The PDK used here is IHP SG13G2 with a modified .lib file: the timing, capacitance and power values were changed, while the .lef, .gds and wire RC files are unchanged. All results below are for the modified .lib, and differ from what the original PDK gives.

==> src/rtl/adder_share_arbiter_pkg.sv <==
// Shared types and constants for the adder-sharing arbiter.
// Optional feature macro: ADDER_ARB_CARRY_EN (see adder_share_arbiter.sv).
package adder_share_arbiter_pkg;

   typedef enum logic {
      ST_IDLE = 1'b0,
      ST_FULL = 1'b1
   } state_e;

   localparam logic [31:0] ADD_INC = 32'd4;

endpackage

==> src/rtl/adder_share_arbiter_adder.sv <==
// Shared adder: sel=1 -> in1+4, sel=0 -> in1+in2.
// ADDER_ARB_CARRY_EN widens out by one bit to carry the carry-out.
module adder_share_arbiter_adder
   import adder_share_arbiter_pkg::*;
#(
   parameter int unsigned WIDTH = 32
) (
   input  logic [WIDTH-1:0] in1,
   input  logic [WIDTH-1:0] in2,
   input  logic             sel,
`ifdef ADDER_ARB_CARRY_EN
   output logic [WIDTH:0]   out
`else
   output logic [WIDTH-1:0] out
`endif
);

   logic [WIDTH-1:0] op_b;

   always_comb begin
      op_b = sel ? WIDTH'(ADD_INC) : in2;
`ifdef ADDER_ARB_CARRY_EN
      out = {1'b0, in1} + {1'b0, op_b};
`else
      out = in1 + op_b;
`endif
   end

endmodule

==> src/rtl/adder_share_arbiter.sv <==
// Round-robin arbiter sharing one adder among NUM_REQ requesters, one registered result stage.
// ADDER_ARB_CARRY_EN adds the resp_carry output (registered carry-out of the add).
module adder_share_arbiter
   import adder_share_arbiter_pkg::*;
#(
   parameter int unsigned NUM_REQ = 2,
   parameter int unsigned WIDTH   = 32,
   parameter int unsigned ID_W    = 1
) (
   input  logic                     clk,
   input  logic                     rst,
   input  logic [NUM_REQ-1:0]       req_valid,
   output logic [NUM_REQ-1:0]       req_ready,
   input  logic [NUM_REQ*WIDTH-1:0] req_in1,
   input  logic [NUM_REQ*WIDTH-1:0] req_in2,
   input  logic [NUM_REQ-1:0]       req_sel,
   output logic                     resp_valid,
   input  logic                     resp_ready,
   output logic [WIDTH-1:0]         resp_data,
`ifdef ADDER_ARB_CARRY_EN
   output logic                     resp_carry,
`endif
   output logic [ID_W-1:0]          resp_id
);

   state_e            state_q, state_d;
   logic [ID_W-1:0]   rr_ptr_q, rr_ptr_d;
   logic [ID_W-1:0]   id_q, id_d;
   logic [WIDTH-1:0]  data_q, data_d;
   logic [ID_W-1:0]   win_id;
   logic [NUM_REQ-1:0] grant;
   logic              found, can_accept, accept;
   logic [WIDTH-1:0]  mux_in1, mux_in2;
   logic              mux_sel;
   int unsigned       idx;
`ifdef ADDER_ARB_CARRY_EN
   logic              carry_q, carry_d;
   logic [WIDTH:0]    sum;
`else
   logic [WIDTH-1:0]  sum;
`endif

   // Search offsets 0..NUM_REQ-1 from rr_ptr; first valid requester wins.
   always_comb begin
      grant  = '0;
      found  = 1'b0;
      win_id = '0;
      idx    = 0;
      for (int unsigned k = 0; k < NUM_REQ; k++) begin
         idx = 32'(rr_ptr_q) + k;
         if (idx >= NUM_REQ) idx = idx - NUM_REQ;
         for (int unsigned j = 0; j < NUM_REQ; j++) begin
            if (!found && (j == idx) && req_valid[j]) begin
               found    = 1'b1;
               grant[j] = 1'b1;
               win_id   = ID_W'(j);
            end
         end
      end
      can_accept = (state_q == ST_IDLE) || resp_ready;
      accept     = found && can_accept && !rst;
      req_ready  = accept ? grant : '0;
   end

   always_comb begin
      mux_in1 = req_in1[WIDTH-1:0];
      mux_in2 = req_in2[WIDTH-1:0];
      mux_sel = req_sel[0];
      for (int unsigned j = 0; j < NUM_REQ; j++) begin
         if (grant[j]) begin
            mux_in1 = req_in1[j*WIDTH +: WIDTH];
            mux_in2 = req_in2[j*WIDTH +: WIDTH];
            mux_sel = req_sel[j];
         end
      end
   end

   adder_share_arbiter_adder #(
      .WIDTH (WIDTH)
   ) u_adder (
      .in1 (mux_in1),
      .in2 (mux_in2),
      .sel (mux_sel),
      .out (sum)
   );

   always_comb begin
      state_d  = state_q;
      rr_ptr_d = rr_ptr_q;
      data_d   = data_q;
      id_d     = id_q;
`ifdef ADDER_ARB_CARRY_EN
      carry_d  = carry_q;
`endif
      if (accept) begin
         state_d  = ST_FULL;
         data_d   = sum[WIDTH-1:0];
         id_d     = win_id;
         rr_ptr_d = (win_id == ID_W'(NUM_REQ - 1)) ? '0 : win_id + 1'b1;
`ifdef ADDER_ARB_CARRY_EN
         carry_d  = sum[WIDTH];
`endif
      end else if ((state_q == ST_FULL) && resp_ready) begin
         state_d = ST_IDLE;
      end
   end

   always_ff @(posedge clk or posedge rst) begin
      if (rst) begin
         state_q  <= ST_IDLE;
         rr_ptr_q <= '0;
         data_q   <= '0;
         id_q     <= '0;
`ifdef ADDER_ARB_CARRY_EN
         carry_q  <= 1'b0;
`endif
      end else begin
         state_q  <= state_d;
         rr_ptr_q <= rr_ptr_d;
         data_q   <= data_d;
         id_q     <= id_d;
`ifdef ADDER_ARB_CARRY_EN
         carry_q  <= carry_d;
`endif
      end
   end

   assign resp_valid = (state_q == ST_FULL);
   assign resp_data  = data_q;
   assign resp_id    = id_q;
`ifdef ADDER_ARB_CARRY_EN
   assign resp_carry = carry_q;
`endif

endmodule

==> config.mk <==
export PLATFORM = ihp-sg13g2
export DESIGN_NAME = adder_share_arbiter
export DESIGN_NICKNAME = d
export VERILOG_FILES = /design/src/rtl/adder_share_arbiter_pkg.sv /design/src/rtl/adder_share_arbiter_adder.sv /design/src/rtl/adder_share_arbiter.sv
export SDC_FILE = /design/constraint.sdc
export NUM_CORES = 1
export LEC_CHECK = 0
export BUFFER_PORTS_ARGS = -buffer_cell sg13g2_buf_2
export CORE_MARGIN = 24
export CORE_UTILIZATION = 25
export DETAILED_ROUTE_END_ITERATION = 16
export LIB_FILES = /design/modified/sg13g2_stdcell_typ_1p20V_25C.lib
export MAX_ROUTING_LAYER = Metal4
export PLACE_DENSITY = 0.43
export SETUP_SLACK_MARGIN = 0.3
export SLEW_MARGIN = 20
export SYNTH_ARGS = -nofsm -noshare
export SYNTH_HDL_FRONTEND = slang
export SYNTH_SLANG_ARGS = --single-unit
==> constraint.sdc <==
create_clock -name clk -period 2.35 [get_ports clk]
set_clock_uncertainty 0.15 [all_clocks]
set_input_delay 0.3525 -clock clk [delete_from_list [all_inputs] [get_ports clk]]
set_output_delay 0.3525 -clock clk [all_outputs]
set_load 0.02 [all_outputs]
==> ihp-sg13g2_excerpts/config.mk <==
# Excerpt of ihp-sg13g2/config.mk
# A value set with ?= is a default, which the design's own settings replace.
export DONT_USE_CELLS += \
sg13g2_lgcp_1 \
sg13g2_sighold \
sg13g2_slgcp_1 \
sg13g2_dfrbp_2
export IO_PLACER_V ?= Metal2
export IO_PLACER_H ?= Metal3
export MIN_ROUTING_LAYER    ?= Metal2
export MAX_ROUTING_LAYER    ?= Metal5
==> ihp-sg13g2_excerpts/tech.lef <==
# Excerpt of ihp-sg13g2/lef/sg13g2_tech.lef
LAYER Metal2
  TYPE ROUTING ;
  DIRECTION VERTICAL ;
  PITCH 0.48 ;
  WIDTH 0.20 ;
END Metal2
LAYER Metal3
  TYPE ROUTING ;
  DIRECTION HORIZONTAL ;
  PITCH 0.42 ;
  WIDTH 0.20 ;
END Metal3
LAYER Metal4
  TYPE ROUTING ;
  DIRECTION VERTICAL ;
  PITCH 0.48 ;
  WIDTH 0.20 ;
END Metal4
LAYER Metal5
  TYPE ROUTING ;
  DIRECTION HORIZONTAL ;
  PITCH 0.42 ;
  WIDTH 0.20 ;
END Metal5
# Excerpt of ihp-sg13g2/lef/sg13g2_stdcell.lef
SITE CoreSite
  CLASS CORE ;
  SIZE 0.48 BY 3.78 ;
END CoreSite
==> ihp-sg13g2_excerpts/setRC.tcl <==
# Excerpt of ihp-sg13g2/setRC.tcl
# kohm/um and pF/um, for estimates until the routed wires are extracted.
set_layer_rc -layer Metal2 -resistance 2.53519E-03 -capacitance 1.69121E-04
set_layer_rc -layer Metal3 -resistance 1.54329E-03 -capacitance 1.82832E-04
set_layer_rc -layer Metal4 -resistance 6.31424E-04 -capacitance 1.66454E-04
set_layer_rc -layer Metal5 -resistance 6.84051E-04 -capacitance 8.57431E-05
set_wire_rc -signal -resistance 2.07259E-03 -capacitance 1.73072E-04
set_wire_rc -clock -resistance 2.48603E-03 -capacitance 1.44812E-04
==> ihp-sg13g2_excerpts/modified/cells.lib <==
/* modified .lib: these are not the original PDK's values */
/* Excerpt of the modified library that the flow read. It holds, for a selection of cell families,
   the type with the most total area after synthesis of run 1. It also covers part of the worst
   setup path after layout of run 1. Delay tables are given for some arcs of that path, cut to the
   rows and columns near its slews and loads. Of an arc's conditions, only those that set its delay
   on the path are kept. The other tables are samples, cut to their first index points. Other cells,
   attributes and tables are omitted. */
/* /design/modified/sg13g2_stdcell_typ_1p20V_25C.lib (modified) */
library (sg13g2_stdcell_typ_1p20V_25C) {
  delay_model : table_lookup;
  capacitive_load_unit (1,pf);
  leakage_power_unit : "1pW";
  time_unit : "1ns";
  voltage_unit : "1V";
  input_threshold_pct_fall : 50;
  input_threshold_pct_rise : 50;
  nom_voltage : 1.2;
  output_threshold_pct_fall : 50;
  output_threshold_pct_rise : 50;
  slew_lower_threshold_pct_fall : 20;
  slew_lower_threshold_pct_rise : 20;
  slew_upper_threshold_pct_fall : 80;
  slew_upper_threshold_pct_rise : 80;
  power_lut_template (POWER_7x7ds1) {
    variable_1 : input_transition_time;
    variable_2 : total_output_net_capacitance;
  }
  lu_table_template (TIMING_DELAY_7x7ds1) {
    variable_1 : input_net_transition;
    variable_2 : total_output_net_capacitance;
  }
  power_lut_template (passive_POWER_7x1ds1) {
    variable_1 : input_transition_time;
  }
  cell (sg13g2_a21oi_1) {
    area : 9.072;
    cell_leakage_power : 145.386;
    pin (Y) {
      direction : "output";
      function : "!((A1*A2)+B1)";
    }
    pin (A1) {
      direction : "input";
      capacitance : 0.00427977;
    }
    pin (A2) {
      direction : "input";
      capacitance : 0.00433028;
    }
    pin (B1) {
      direction : "input";
      capacitance : 0.00408717;
    }
  }
  cell (sg13g2_a221oi_1) {
    area : 14.5152;
    pin (Y) {
      direction : "output";
      function : "!((A1*A2)+(B1*B2)+C1)";
      timing () {
        related_pin : "C1";
        timing_sense : negative_unate;
        timing_type : combinational;
        when : "(!A1 * !A2 * B1 * !B2)";
        cell_rise (TIMING_DELAY_7x7ds1) {
          index_1 ("0.0186, 0.0966, 0.174, 0.3294, 0.6408");
          index_2 ("0.001, 0.0234, 0.039");
          values ( \
            "0.049885, 0.186866, 0.280192", \
            "0.0731714, 0.213348, 0.307082", \
            "0.0896194, 0.239643, 0.333282", \
            "0.112502, 0.290073, 0.388244", \
            "0.144224, 0.370287, 0.484704" \
          );
        }
      }
    }
    pin (A1) {
      direction : "input";
      capacitance : 0.0042125;
    }
    pin (A2) {
      direction : "input";
      capacitance : 0.00426351;
    }
    pin (B1) {
      direction : "input";
      capacitance : 0.00415283;
    }
    pin (B2) {
      direction : "input";
      capacitance : 0.00428924;
    }
    pin (C1) {
      direction : "input";
      capacitance : 0.00405538;
    }
  }
  cell (sg13g2_and2_1) {
    area : 9.072;
    cell_leakage_power : 203.663;
    pin (X) {
      direction : "output";
      function : "(A*B)";
    }
    pin (A) {
      direction : "input";
      capacitance : 0.00302565;
    }
    pin (B) {
      direction : "input";
      capacitance : 0.00301798;
    }
  }
  cell (sg13g2_and2_2) {
    area : 10.8864;
    pin (X) {
      direction : "output";
      function : "(A*B)";
      timing () {
        related_pin : "A";
        timing_sense : positive_unate;
        timing_type : combinational;
        cell_fall (TIMING_DELAY_7x7ds1) {
          index_1 ("0.0966, 0.174, 0.3294, 0.6408");
          index_2 ("0.001, 0.0468");
          values ( \
            "0.0906125, 0.145323", \
            "0.112599, 0.169026", \
            "0.144607, 0.205005", \
            "0.189162, 0.257849" \
          );
        }
      }
    }
    pin (A) {
      direction : "input";
      capacitance : 0.00302098;
    }
    pin (B) {
      direction : "input";
      capacitance : 0.00303833;
    }
  }
  cell (sg13g2_buf_1) {
    area : 7.2576;
    cell_leakage_power : 164.372;
    pin (X) {
      direction : "output";
      function : "A";
    }
    pin (A) {
      direction : "input";
      capacitance : 0.00337245;
    }
  }
  cell (sg13g2_buf_16) {
    area : 45.36;
    pin (X) {
      direction : "output";
      function : "A";
      timing () {
        related_pin : "A";
        timing_sense : positive_unate;
        timing_type : combinational;
        cell_fall (TIMING_DELAY_7x7ds1) {
          index_1 ("0.0186, 0.0966, 0.174");
          index_2 ("0.001, 0.3744");
          values ( \
            "0.0536545, 0.110126", \
            "0.0851334, 0.142705", \
            "0.106034, 0.165341" \
          );
        }
      }
    }
    pin (A) {
      direction : "input";
      capacitance : 0.0254044;
    }
  }
  cell (sg13g2_dfrbpq_1) {
    area : 48.9888;
    cell_leakage_power : 663.671;
    pin (Q) {
      direction : "output";
      function : "IQ";
      timing () {
        related_pin : "CLK";
        timing_sense : non_unate;
        timing_type : rising_edge;
        cell_rise (TIMING_DELAY_7x7ds1) {
          index_1 ("0.0186, 0.0966");
          index_2 ("0.001, 0.0234, 0.039");
          values ( \
            "0.118797, 0.168383, 0.201303", \
            "0.147351, 0.197374, 0.230382" \
          );
        }
      }
    }
    pin (CLK) {
      direction : "input";
      capacitance : 0.00290816;
      internal_power () {
        rise_power (passive_POWER_7x1ds1) {
          index_1 ("0.0186, 0.0966");
          values ( \
            "0.00972118, 0.00938124" \
          );
        }
      }
    }
    pin (D) {
      direction : "input";
      capacitance : 0.0014906;
    }
    pin (RESET_B) {
      direction : "input";
      capacitance : 0.00534099;
    }
    ff (IQ,IQN) {
      clear : "RESET_B'";
      clocked_on : "CLK";
      next_state : "D";
    }
  }
  cell (sg13g2_inv_1) {
    area : 5.4432;
    cell_leakage_power : 135.457;
    pin (Y) {
      direction : "output";
      function : "!(A)";
      timing () {
        related_pin : "A";
        timing_sense : negative_unate;
        timing_type : combinational;
        cell_rise (TIMING_DELAY_7x7ds1) {
          index_1 ("0.0186, 0.0966");
          index_2 ("0.001, 0.0234");
          values ( \
            "0.0131614, 0.054334", \
            "0.0254934, 0.0815226" \
          );
        }
      }
    }
    pin (A) {
      direction : "input";
      capacitance : 0.00309685;
    }
  }
  cell (sg13g2_mux2_1) {
    area : 18.144;
    cell_leakage_power : 517.312;
    pin (X) {
      direction : "output";
      function : "(!S*A0)+(S*A1)";
      timing () {
        related_pin : "S";
        timing_sense : negative_unate;
        timing_type : combinational;
        when : "(A0 * !A1)";
        cell_rise (TIMING_DELAY_7x7ds1) {
          index_1 ("0.0186, 0.0966, 0.174");
          index_2 ("0.001, 0.0234");
          values ( \
            "0.0866715, 0.138603", \
            "0.111647, 0.163657", \
            "0.12718, 0.17917" \
          );
        }
      }
    }
    pin (A0) {
      direction : "input";
      capacitance : 0.0035591;
    }
    pin (A1) {
      direction : "input";
      capacitance : 0.0036923;
    }
    pin (S) {
      direction : "input";
      capacitance : 0.0064644;
    }
  }
  cell (sg13g2_nand2_1) {
    area : 7.2576;
    cell_leakage_power : 175.49;
    pin (Y) {
      direction : "output";
      function : "!(A*B)";
    }
    pin (A) {
      direction : "input";
      capacitance : 0.00430004;
    }
    pin (B) {
      direction : "input";
      capacitance : 0.0044374;
    }
  }
  cell (sg13g2_nand2b_2) {
    area : 14.5152;
    pin (Y) {
      direction : "output";
      function : "!(!A_N*B)";
      timing () {
        related_pin : "B";
        timing_sense : negative_unate;
        timing_type : combinational;
        cell_rise (TIMING_DELAY_7x7ds1) {
          index_1 ("0.0186, 0.0966");
          index_2 ("0.001, 0.0468, 0.078");
          values ( \
            "0.0230776, 0.0986209, 0.147986", \
            "0.0440796, 0.147324, 0.198419" \
          );
        }
      }
    }
    pin (A_N) {
      direction : "input";
      capacitance : 0.00327752;
    }
    pin (B) {
      direction : "input";
      capacitance : 0.00836733;
    }
  }
  cell (sg13g2_nor2_1) {
    area : 7.2576;
    cell_leakage_power : 213.943;
    pin (Y) {
      direction : "output";
      function : "!(A+B)";
    }
    pin (A) {
      direction : "input";
      capacitance : 0.0040137;
    }
    pin (B) {
      direction : "input";
      capacitance : 0.00385316;
    }
  }
  cell (sg13g2_nor3_2) {
    area : 16.3296;
    pin (Y) {
      direction : "output";
      function : "!(A+B+C)";
      timing () {
        related_pin : "C";
        timing_sense : negative_unate;
        timing_type : combinational;
        cell_fall (TIMING_DELAY_7x7ds1) {
          index_1 ("0.0186, 0.0966, 0.174");
          index_2 ("0.001, 0.0468");
          values ( \
            "0.0181901, 0.0622822", \
            "0.0360141, 0.100813", \
            "0.0451442, 0.129644" \
          );
        }
      }
    }
    pin (A) {
      direction : "input";
      capacitance : 0.00760279;
    }
    pin (B) {
      direction : "input";
      capacitance : 0.00759238;
    }
    pin (C) {
      direction : "input";
      capacitance : 0.00735484;
    }
  }
  cell (sg13g2_o21ai_1) {
    area : 9.072;
    cell_leakage_power : 201.358;
    pin (Y) {
      direction : "output";
      function : "!((A1+A2)*B1)";
      timing () {
        related_pin : "A2";
        timing_sense : negative_unate;
        timing_type : combinational;
        cell_rise (TIMING_DELAY_7x7ds1) {
          index_1 ("0.0186, 0.0966, 0.174");
          index_2 ("0.001, 0.0234");
          values ( \
            "0.0456174, 0.168764", \
            "0.06856, 0.196554", \
            "0.0846628, 0.2237" \
          );
        }
      }
      internal_power () {
        related_pin : "B1";
        rise_power (POWER_7x7ds1) {
          index_1 ("0.0186, 0.0966, 0.174");
          index_2 ("0.001, 0.0234, 0.039");
          values ( \
            "0.00138091, 0.00179967, 0.00179346", \
            "0.00125586, 0.00160722, 0.00163899", \
            "0.00137676, 0.00148926, 0.00160045" \
          );
        }
      }
    }
    pin (A1) {
      direction : "input";
      capacitance : 0.00465274;
    }
    pin (A2) {
      direction : "input";
      capacitance : 0.00461003;
    }
    pin (B1) {
      direction : "input";
      capacitance : 0.00442929;
    }
  }
  cell (sg13g2_or3_1) {
    area : 12.7008;
    cell_leakage_power : 165.815;
    pin (X) {
      direction : "output";
      function : "(A+B+C)";
      timing () {
        related_pin : "B";
        timing_sense : positive_unate;
        timing_type : combinational;
        cell_rise (TIMING_DELAY_7x7ds1) {
          index_1 ("0.0966, 0.174, 0.3294");
          index_2 ("0.001, 0.0234");
          values ( \
            "0.0927774, 0.154727", \
            "0.116404, 0.179531", \
            "0.150748, 0.216022" \
          );
        }
      }
    }
    pin (A) {
      direction : "input";
      capacitance : 0.00303525;
    }
    pin (B) {
      direction : "input";
      capacitance : 0.00295733;
    }
    pin (C) {
      direction : "input";
      capacitance : 0.0028116;
    }
  }
  cell (sg13g2_xnor2_1) {
    area : 14.5152;
    cell_leakage_power : 373.953;
    pin (Y) {
      direction : "output";
      function : "!(A^B)";
      timing () {
        related_pin : "A";
        timing_sense : non_unate;
        timing_type : combinational;
        cell_rise (TIMING_DELAY_7x7ds1) {
          index_1 ("0.0186, 0.0966, 0.174");
          index_2 ("0.001, 0.0234");
          values ( \
            "0.0538521, 0.184551", \
            "0.0811184, 0.216397", \
            "0.0980567, 0.243903" \
          );
        }
      }
      internal_power () {
        related_pin : "B";
        rise_power (POWER_7x7ds1) {
          index_1 ("0.0186, 0.0966, 0.174");
          index_2 ("0.001, 0.0234");
          values ( \
            "0.00525008, 0.00522826", \
            "0.00502753, 0.00513158", \
            "0.00503121, 0.00514078" \
          );
        }
      }
    }
    pin (A) {
      direction : "input";
      capacitance : 0.00775807;
    }
    pin (B) {
      direction : "input";
      capacitance : 0.00702187;
    }
  }
}
The following results are with the modified .lib, not the original.
Yosys cells after proc, flatten, opt, wreduce, memory -nomap -nowiden --
Index checks and enable logic that the tools add are counted.
Storage, ports and cells: memories kept 0, output and inout port bits 36, bits of input ports 135, word-level logic and storage cells 51, memory bits (writable) 0, bits in latches 0, register bits after elaboration 35, memory bits (read-only) 0
Operators by class: reduce and logical (&&, ||, !) cells 18, $mul 0, $lt $le $gt $ge 2, muxes and demuxes 19, shift operators 0, add/subtract/negate cells 5, bitwise operators 1, equality and inequality tests 2, div/mod/pow operators 0
Operators by type and width (number):
- 2-to-1 mux 32 bit | 5
- == test 1 x 32 -> 1 bit (first input constant) | 2
- logical NOT 32 bit | 2
- adder 32 bit | 1
- 2-to-1 mux 1 bit | 13
- logical AND 1 bit | 10
- logical NOT 1 bit | 4
- subtractor 1 x 2 -> 3 bit (second input constant) | 1
- subtractor 2 x 2 -> 3 bit (second input constant) | 1
- adder 1 x 1 -> 2 bit (second input constant) | 1
- >= comparator 1 x 2 -> 1 bit (second input constant) | 1
- >= comparator 2 bit (second input constant) | 1
- 2-to-1 mux 2 bit | 1
- nonzero test 2 bit | 1
- adder 1 bit (second input constant) | 1
- logical OR 1 bit | 1
- NOT 1 bit | 1

Depth between registers and ports, before layout --
Gate-level depths: netlist of run 1.
word-level depth 20, gate-level depth with buffers 18, depth with buffers taken out 14

Cells and area by module --
Synthesis of run 1 repeated with hierarchy kept, for this count alone.
Unflattened totals: cell total of the unflattened synthesis 654, area total of the unflattened synthesis 8737.4 sq um
By module, submodules not included:
- adder_share_arbiter_adder | cells an instance 494, times used 1, area an instance 4885.5 sq um, seq. area each 0.0 sq um
- adder_share_arbiter | cells an instance 160, times used 1, area an instance 3851.9 sq um, seq. area each 1714.6 sq um

Worst setup path before layout of run 1 --
No wires, ideal clock.
path type in2reg, from input req_valid[0], to register data_q[31], in the netlist resp_data[31], arrival 2.285 ns, cell stages on the path 17, buffers on the path 3, required time 2.097 ns, setup time 0.103 ns, setup slack -0.188 ns, cell sequence nand2b_2 -> buf_4 -> and4_1 -> or4_1 -> a221oi_1 -> nor2b_2 -> a22oi_1 -> buf_4 -> or4_1 -> buf_2 -> a22oi_1 -> or3_2 -> nand4_1 -> a221oi_1 -> nor3_1 -> mux2_1 -> nand4_1
Between the ends: longest elaborated chain between the ends 17, elaborated cells between the ends (all ways) 23, classes of those cells 1 x add/sub; 10 x mux; 12 x reduce/logical
Ends and longest elaborated chain:
- start: declaration | RTL line adder_share_arbiter.sv:12 | input logic [NUM_REQ-1:0] req_valid,
- logical AND 1 bit | RTL line adder_share_arbiter.sv:53 | if (!found && (j == idx) && req_valid[j]) begin
- 2-to-1 mux 1 bit | RTL line adder_share_arbiter.sv:53
- logical NOT 1 bit | RTL line adder_share_arbiter.sv:53
- logical AND 1 bit (2 in series) | RTL line adder_share_arbiter.sv:53
- 2-to-1 mux 1 bit | RTL line adder_share_arbiter.sv:53
- logical NOT 1 bit | RTL line adder_share_arbiter.sv:53
- logical AND 1 bit (2 in series) | RTL line adder_share_arbiter.sv:53
- 2-to-1 mux 1 bit | RTL line adder_share_arbiter.sv:53
- logical NOT 1 bit | RTL line adder_share_arbiter.sv:53
- logical AND 1 bit (2 in series) | RTL line adder_share_arbiter.sv:53
- 2-to-1 mux 1 bit | RTL line adder_share_arbiter.sv:53
- 2-to-1 mux 32 bit or 2-to-1 mux 1 bit (tied branches) | RTL line adder_share_arbiter.sv:70 | if (grant[j]) begin
- 2-to-1 mux 32 bit | RTL line adder_share_arbiter_adder.sv:21 | op_b = sel ? WIDTH'(ADD_INC) : in2;
- adder 32 bit | RTL line adder_share_arbiter_adder.sv:25 | out = in1 + op_b;
- end signal: assignment | RTL line adder_share_arbiter.sv:120 | data_q <= data_d;
- end: declaration | RTL line adder_share_arbiter.sv:29 | logic [WIDTH-1:0] data_q, data_d;
Parallel ways exist; a longest one is shown, timed or not. A chain may end at the register's enable or synchronous reset.

Worst setup path in the final report of run 1 --
Ends and elaborated chain as after synthesis.

Cells and area after synthesis of run 1, for the excerpt's cell types --
Cells by type:
- dfrbpq_1 | number 35, total area 1714.6 sq um
- xnor2_1 | number 53, total area 769.3 sq um
- o21ai_1 | number 84, total area 762.0 sq um
- mux2_1 | number 40, total area 725.8 sq um
- nand2_1 | number 97, total area 704.0 sq um
- a21oi_1 | number 50, total area 453.6 sq um
- nor2_1 | number 47, total area 341.1 sq um
- a221oi_1 | number 18, total area 261.3 sq um
- buf_1 | number 22, total area 159.7 sq um
- and2_1 | number 17, total area 154.2 sq um
- or3_1 | number 9, total area 114.3 sq um
- inv_1 | number 16, total area 87.1 sq um
- buf_16 | number 1, total area 45.4 sq um
- nand2b_2 | number 1, total area 14.5 sq um
- types not in the excerpt (22) | number 223, total area 2470.5 sq um
- all cells | number 713, total area 8777.3 sq um

Cell delays on the worst setup path of the routed design of run 1 --
With extracted wires. A load is pins plus wire; the timer also models wire resistance, so a delay can differ from the table's value at that load.
Start of the path: path type in2reg, input arrival 0.3525 ns
Arcs:
- buf_16 | arc A->X, edge in and out fall->fall, input wire delay 0.0003 ns, input slew 0.0006 ns, fanout 3, output load 0.0357 pF, cell delay 0.0513 ns
- buf_8 | arc A->X, edge in and out fall->fall, input wire delay 0.0017 ns, input slew 0.0186 ns, fanout 1, output load 0.0090 pF, cell delay 0.0560 ns
- nand2b_2 | arc B->Y, edge in and out fall->rise, input wire delay 0.0000 ns, input slew 0.0162 ns, fanout 2, output load 0.0240 pF, cell delay 0.0599 ns
- buf_8 | arc A->X, edge in and out rise->rise, input wire delay 0.0001 ns, input slew 0.0731 ns, fanout 2, output load 0.0349 pF, cell delay 0.0812 ns
- buf_16 | arc A->X, edge in and out rise->rise, input wire delay 0.0006 ns, input slew 0.0272 ns, fanout 5, output load 0.0465 pF, cell delay 0.0585 ns
- buf_1 | arc A->X, edge in and out rise->rise, input wire delay 0.0011 ns, input slew 0.0215 ns, fanout 1, output load 0.0054 pF, cell delay 0.0542 ns
- nand3_1 | arc B->Y, edge in and out rise->fall, input wire delay 0.0000 ns, input slew 0.0264 ns, fanout 4, output load 0.0182 pF, cell delay 0.1829 ns
- and2_2 | arc A->X, edge in and out fall->fall, input wire delay 0.0001 ns, input slew 0.1985 ns, fanout 3, output load 0.0144 pF, cell delay 0.1343 ns
- a221oi_1 | arc C1->Y, edge in and out fall->rise, input wire delay 0.0001 ns, input slew 0.0351 ns, fanout 2, output load 0.0094 pF, cell delay 0.1067 ns
- a221oi_1 | arc C1->Y, edge in and out rise->fall, input wire delay 0.0001 ns, input slew 0.1484 ns, fanout 1, output load 0.0067 pF, cell delay 0.0670 ns
- o21ai_1 | arc A2->Y, edge in and out fall->rise, input wire delay 0.0001 ns, input slew 0.0738 ns, fanout 3, output load 0.0170 pF, cell delay 0.1522 ns
- buf_1 | arc A->X, edge in and out rise->rise, input wire delay 0.0001 ns, input slew 0.1545 ns, fanout 1, output load 0.0063 pF, cell delay 0.0973 ns
- nand4_1 | arc B->Y, edge in and out rise->fall, input wire delay 0.0000 ns, input slew 0.0335 ns, fanout 1, output load 0.0055 pF, cell delay 0.1278 ns
- a22oi_1 | arc B2->Y, edge in and out fall->rise, input wire delay 0.0000 ns, input slew 0.1334 ns, fanout 3, output load 0.0205 pF, cell delay 0.1750 ns
- or3_1 | arc B->X, edge in and out rise->rise, input wire delay 0.0006 ns, input slew 0.1700 ns, fanout 2, output load 0.0096 pF, cell delay 0.1393 ns
- nand4_1 | arc B->Y, edge in and out rise->fall, input wire delay 0.0001 ns, input slew 0.0475 ns, fanout 2, output load 0.0122 pF, cell delay 0.1949 ns
- a221oi_1 | arc C1->Y, edge in and out fall->rise, input wire delay 0.0002 ns, input slew 0.1934 ns, fanout 1, output load 0.0090 pF, cell delay 0.1476 ns
- nor3_2 | arc C->Y, edge in and out rise->fall, input wire delay 0.0001 ns, input slew 0.1492 ns, fanout 2, output load 0.0151 pF, cell delay 0.0663 ns
- mux2_1 | arc S->X, edge in and out fall->rise, input wire delay 0.0001 ns, input slew 0.0464 ns, fanout 1, output load 0.0054 pF, cell delay 0.1058 ns
- nand4_1 | arc A->Y, edge in and out rise->fall, input wire delay 0.0000 ns, input slew 0.0310 ns, fanout 1, output load 0.0020 pF, cell delay 0.0791 ns
End of the path: arrival 2.4951 ns, required time 2.2592 ns, setup slack -0.2359 ns

The following results are with the modified .lib, not the original.
==> metrics.csv, run 1 <==
metric,value,unit
Post-Syn Nets,848,
most frequent cell after synthesis,nand2_1,
hold depth,2,
critical path peak fanout,5,
All-Layer GR Usage,0.09729,
io pins,171,
final setup fails,9,
post-synthesis mux area share,0.08269,
sequential cell area,1716,µm²
CTS max path bufs,2,
max-fanout violation count,0,
die area,55400,µm²
top cell type's share of synthesized area,0.1953,
Mean Syn Cell Area,12.31,µm²
hold buffers post-CTS,0,
layout overhead on the synthesized area,45.41,%
CTS buffer count,9,
Netlist cell types,36,
Synth Warn #,1,
MaxCap Viol Count,0,
Post-DP Area,11990,µm²
crit path capture type,flop,
CP Launch Type,primary input,
leakage power,1927,nW
Final Critical Period,2586,ps
worst endpoint required time,2260,ps
"Seq/Total Area, Yosys",0.1953,
Synth Cell Area,8778,µm²
Max-slew headroom,0.8723,
num rows,48,
well tap count,0,
share of layout cells above drive strength 1,0.2485,
# H-tree levels,3,
Synth top cells by count,"97 x nand2_1, 84 x o21ai_1, 53 x xnor2_1",
fin area,12760,µm²
worst slew pin tran,320.2,ps
clock latency at the later pin of the worst-skew pair,160,ps
Final #Nets,1275,
synthesized flop and latch total,35,
Hold Crit Endpoint,resp_id,
"top cells by area, synth","dfrbpq_1 20%, xnor2_1 8.8%, o21ai_1 8.7%",
initial DRC count,271,
Cells after Synth,713,
peak supply drop,4735,µV
placed cells,1095,
Non-Filler Instances,1143,
number of global-route vias before repair,6731,
die width,235.4,µm
core area,33970,µm²
most used flip-flop cell after synthesis,dfrbpq_1,
Initial Util,0.2584,
Fmax achieved,0.3867,GHz
RD Place Congestion,0.6691,
final period utilization,1.100,
kind of critical path,in2reg,
Slew Limit Fails,0,
hpwl dp,26250,µm
routed len/inst,26.34,µm
r2r setup slk,-170,ps
Die Ht,235.4,µm
RSZ-0062 raised after global routing,yes,
outcome,finished with violations,
Worst Path Arrival,2500,ps
grt total ovfl,0,
Pre-Repair DR Iteration Count,6,
multi-input logic area,6610,µm²
n_diodes,0,
Worst R2R Path Depth,18,
Fin. Hold Viols,0,
PnR worst setup slack,-235.9,ps
fill cell count,2399,
largest net degree at the start of global routing,9,
routed vias/inst,5.474,
drt total wl,30110,µm
Hold Crit Start,resp_id,
RR Endpoint,resp_data[31],
Clock Tree Root,buf_8,
xor and xnor fraction of the mapped netlist area,0.1191,
via count,6257,
largest family of logic cells by synthesized area,simple AND/OR/NAND/NOR gates,
Simple-Gate Fraction of Synth Area,0.3063,
Remaining DRCs,0,
Clock Sinks,35,
"area leader, netlist",dfrbpq_1,
min-delay worst type,reg2reg,
failing checks,setup timing,
PwrDens,224.9,nW/µm²
compound-cell area share of the yosys netlist,0.2327,
TritonCTS clock tree,built,
R2R Path Start,rr_ptr_q,
initial antenna violation count,0,
Routed Antenna Nets,0,
first-pass GRT wire length,44060,µm
IO Port Bufs,170,
clock slew at reported path FFs,20,ps
through the flow:
stage	power, mW	setup WS (ps)	hold slack, ps	setup TNS [ps]	util
after CTS	2.875	-169.5	84.03	-953.8	0.3706
after global routing	3.076	-367.2	104.5	-3110	0.3758
after floorplan	1.789	-97.56	99.01	-215.6	-
after detailed placement	2.371	-430.8	78.17	-4091	0.3531
after global placement	2.371	-349.9	81.31	-3342	0.3531
final	2.871	-235.9	81.87	-1469	0.3758
where the power goes:
group / internal (mW) / switching [mW] / total (mW)
clock: 0.234 / 0.199 / 0.435
sequential: 0.916 / 0.0737 / 0.990
combinational: 0.544 / 0.901 / 1.45
worst max-delay path, cell delays in order:
cell	delay, ps
buf_16	50
buf_8	60
nand2b_2	60
buf_8	80
buf_16	60
buf_1	50
nand3_1	180
and2_2	130
a221oi_1	110
a221oi_1	70
o21ai_1	150
buf_1	100
nand4_1	130
a22oi_1	170
or3_1	140
nand4_1	190
a221oi_1	150
nor3_2	70
mux2_1	110
nand4_1	80
area by class of cell:
cell class,instances,share of cell area
clock buffer,9,0.01663
clock inverter,5,0.002132
inverter,16,0.006823
multi-input combinational,620,0.5178
sequential,35,0.1345
timing repair buffer,458,0.3221
flip-flops by register name, summed over array words and instances, names as in the netlist:
| signal | count |
|---|---|
| rr_ptr_q | 1 |
| resp_valid | 1 |
| resp_id | 1 |
| resp_data | 32 |
cells in the final DEF (no fill, tap or decap), drive strengths merged, types with 10 or more instances in the layout:
master / synthesis / layout
buf: 42 / 467
nand2: 100 / 100
o21ai: 84 / 84
xnor2: 53 / 53
a21oi: 52 / 52
nor2: 48 / 48
mux2: 40 / 40
nand3: 36 / 36
dfrbpq: 35 / 35
nor2b: 33 / 33
a21o: 26 / 26
inv: 16 / 21
xor2: 19 / 19
a22oi: 19 / 19
a221oi: 18 / 18
and2: 17 / 17
nand2b: 13 / 13
nor3: 13 / 13
nand4: 12 / 12
or3: 10 / 10
worst max path at each step:
stage	startpoint	endpoint	slack, ps	cells past startpoint
after floorplan	req_valid[0]	resp_data[31]	-100	17
after global placement	req_valid[0]	resp_data[31]	-350	18
after detailed placement	req_valid[0]	resp_data[31]	-430	18
after CTS	req_valid[0]	resp_data[31]	-170	19
after global routing	req_valid[0]	resp_data[31]	-370	20
final	req_valid[0]	resp_data[31]	-240	20
metal layers:
| layer | track usage | routed length, µm | vias to the layer above |
|---|---|---|---|
| Metal5 | - | 0 | - |
| Metal4 | 0 | 409 | 0 |
| Metal1 | - | - | 3388 |
| Metal2 | 0.1643 | 15600 | 2800 |
| Metal3 | 0.1210 | 14110 | 69 |
logic make-up (layout without fill, tap and decap cells):
logic type | Yosys count | count (layout)
xor gates and xnor gates | 72 | 72
and+or+nand+nor | 309 | 309
buffers and inverters | 58 | 488
AOI/OAI and AO/OA | 199 | 199
DFF | 35 | 35
muxes | 40 | 40
what timing repair did:
action,4_1_cts,5_1_grt
endpoints found under the setup margin,25,27
pin swaps,27,37
cloned,0,0
gates resized for setup,30,28
setup buffers,24,10
Note: power is estimated with default switching activity, not from simulation.
==> run 2: changes to the inputs <==
==> constraint.sdc (replaced) <==
create_clock -name clk -period 2.2 [get_ports clk]
set_clock_uncertainty 0.15 [all_clocks]
set_input_delay 0.33 -clock clk [delete_from_list [all_inputs] [get_ports clk]]
set_output_delay 0.33 -clock clk [all_outputs]
set_load 0.02 [all_outputs]
The following results are with the modified .lib, not the original.
==> run 2 against run 1 <==
Effect of this change:
- the flow still finishes with violations (setup timing)
- core utilization increased by 0.89 points
- die area unchanged
- wire length increased by 0.80%
- cell count increased by 3.8%
- critical path depth decreased by 1
- via count increased by 2.8%
- largest cell class unchanged
- largest power group unchanged
==> metrics.csv, run 2 (synthesis gave the netlist of run 1 again) <==
metric,value,unit,change
outcome,finished with violations,,
failing checks,setup timing,,
PwrDens,236.1,nW/µm²,+5.0%
initial antenna violation count,0,,unchanged
Max-slew headroom,0.8591,,-0.01326
peak supply drop,7644,µV,+61%
min-delay worst type,reg2reg,,
final period utilization,1.096,,
Worst Path Arrival,2320,ps,-180 ps
PnR worst setup slack,-210.5,ps,+25.33 ps
share of layout cells above drive strength 1,0.2386,,-0.009852
max FFs per register,32,,unchanged
CTS max path bufs,2,,unchanged
CP Launch Type,primary input,,
worst slew pin tran,353.4,ps,+33.26 ps
CTS buffer count,9,,unchanged
Pre-Repair DR Iteration Count,4,,-2
RD Place Congestion,0.6834,,+2.1%
num rows,48,,unchanged
Final #Nets,1318,,+3.4%
RSZ-0062 raised after global routing,yes,,
Routed Antenna Nets,0,,unchanged
die width,235.4,µm,unchanged
Initial Util,0.2584,,unchanged
io pins,171,,unchanged
Remaining DRCs,0,,unchanged
kind of critical path,in2reg,,
number of global-route vias before repair,6822,,+1.4%
All-Layer GR Usage,0.09861,,+0.001328
TritonCTS clock tree,built,,
Fmax achieved,0.4148,GHz,
Fin. Hold Viols,0,,unchanged
critical path peak fanout,5,,unchanged
final setup fails,8,,-1
layout overhead on the synthesized area,48.84,%,
Die Ht,235.4,µm,unchanged
hpwl dp,26480,µm,+0.87%
crit path cell chain,"buf_16, nor2b_2, buf_2, buf_1, nor4_1, nor4_1, o21ai_1, a21o_1, o21ai_1, nand4_1, a22oi_1, buf_2, or3_1, nand4_1, buf_2, a221oi_1, nor3_2, mux2_1, nand4_1",,
via count,6434,,+2.8%
slowest cell on the critical path,nor4_1,,
core area,33970,µm²,unchanged
leakage power,1913,nW,-0.71%
r2r setup slk,-180,ps,about the same
"commonest non-fill, non-tap cell in the layout",buf_1,,
CP max stage delay,170,ps,-20 ps
n_diodes,0,,unchanged
clock latency at the later pin of the worst-skew pair,160,ps,about the same
most frequent cells in the layout,"266 x buf_1, 210 x buf_2, 95 x nand2_1, 84 x o21ai_1, 53 x xnor2_1",,
well tap count,0,,unchanged
worst endpoint required time,2110,ps,-150 ps
clock slew at reported path FFs,20,ps,about the same
drt total wl,30350,µm,+0.80%
routed vias/inst,5.425,,-0.90%
first-pass GRT wire length,44910,µm,+1.9%
max-fanout violation count,0,,unchanged
Clock Tree Root,buf_8,,
placed cells,1136,,+3.7%
MaxCap Viol Count,0,,unchanged
Slew Limit Fails,0,,unchanged
grt total ovfl,0,,unchanged
routed len/inst,25.59,µm,-2.9%
IO Port Bufs,170,,unchanged
die area,55400,µm²,unchanged
Non-Filler Instances,1186,,+3.8%
Clock Sinks,35,,unchanged
largest net degree at the start of global routing,9,,unchanged
initial DRC count,252,,-7.0%
Final Critical Period,2411,ps,
crit path capture type,flop,,
hold buffers post-CTS,0,,unchanged
Post-Place Worst Slack,-609.4,ps,-178.6 ps
# H-tree levels,3,,unchanged
## run 2: cell count changes in the layout (fill, tap and decap cells not counted), sizes merged
cell  previous run  this run
buf            467       510
## run 2: layout make-up
class	instances	area, µm²
clock buffer	9	212.3
clock inverter	5	27.22
fill	2356	20900
inverter	16	88.91
multi-input combinational	620	6624
sequential	35	1716
timing repair buffer	501	4396
## run 2: final timing paths
kind	startpoint	to	depth (start not counted)
hold / removal	resp_id	resp_id	2
setup reg to reg	rr_ptr_q	resp_data[31]	19
min in group asynchronous	rst	resp_data[27]	2
setup / recovery	req_valid[0]	resp_data[31]	19
max in group asynchronous	rst	resp_data[7]	5
hold reg to reg	resp_id	resp_id	2
## run 2: power breakdown
part	switching [mW]	internal (mW)
Combinational	0.962	0.580
Clock	0.231	0.251
Sequential	0.0802	0.979
Total	1.27	1.81
## run 2: per-layer routing
metal | wire length, µm | vias up | part of all wire | track usage
Metal4 | 446 | 0 | 0.015 | 0.0001582
Metal2 | 15440 | 2885 | 0.51 | 0.1655
Metal5 | 0 | - | 0 | -
Metal3 | 14470 | 66 | 0.48 | 0.1234
Metal1 | - | 3483 | - | -
## run 2: what timing repair did
| action | in CTS | in global routing |
|---|---|---|
| setup buffers | 22 | 14 |
| setup endpoints to repair | 26 | 28 |
| pin swaps | 44 | 33 |
| endpoints found under the hold margin | 0 | 0 |
| resized for setup | 32 | 17 |
| gates cloned | 0 | 0 |
## run 2: critical path, delay by kind of cell
family	cells	cell delay, ps
AOI/OAI and AO/OA	5	530
muxes	1	110
buffers and inverters	5	460
and+or+nand+nor	8	880
## run 2: per-stage QoR
step	utilization	area, µm²	hold WS (ps)	total power, mW	TNS (ps)
3_5_place_dp	0.3629	12330	75.06	2.554	-7336
4_1_cts	0.3796	12890	80.96	3.097	-792.4
6_report	0.3847	13070	78.34	3.085	-976.5
5_1_grt	0.3847	13070	89.24	3.310	-2835
3_3_place_gp	0.3629	12330	75.47	2.553	-6270
2_1_floorplan	-	8872	99.01	1.915	-735.8
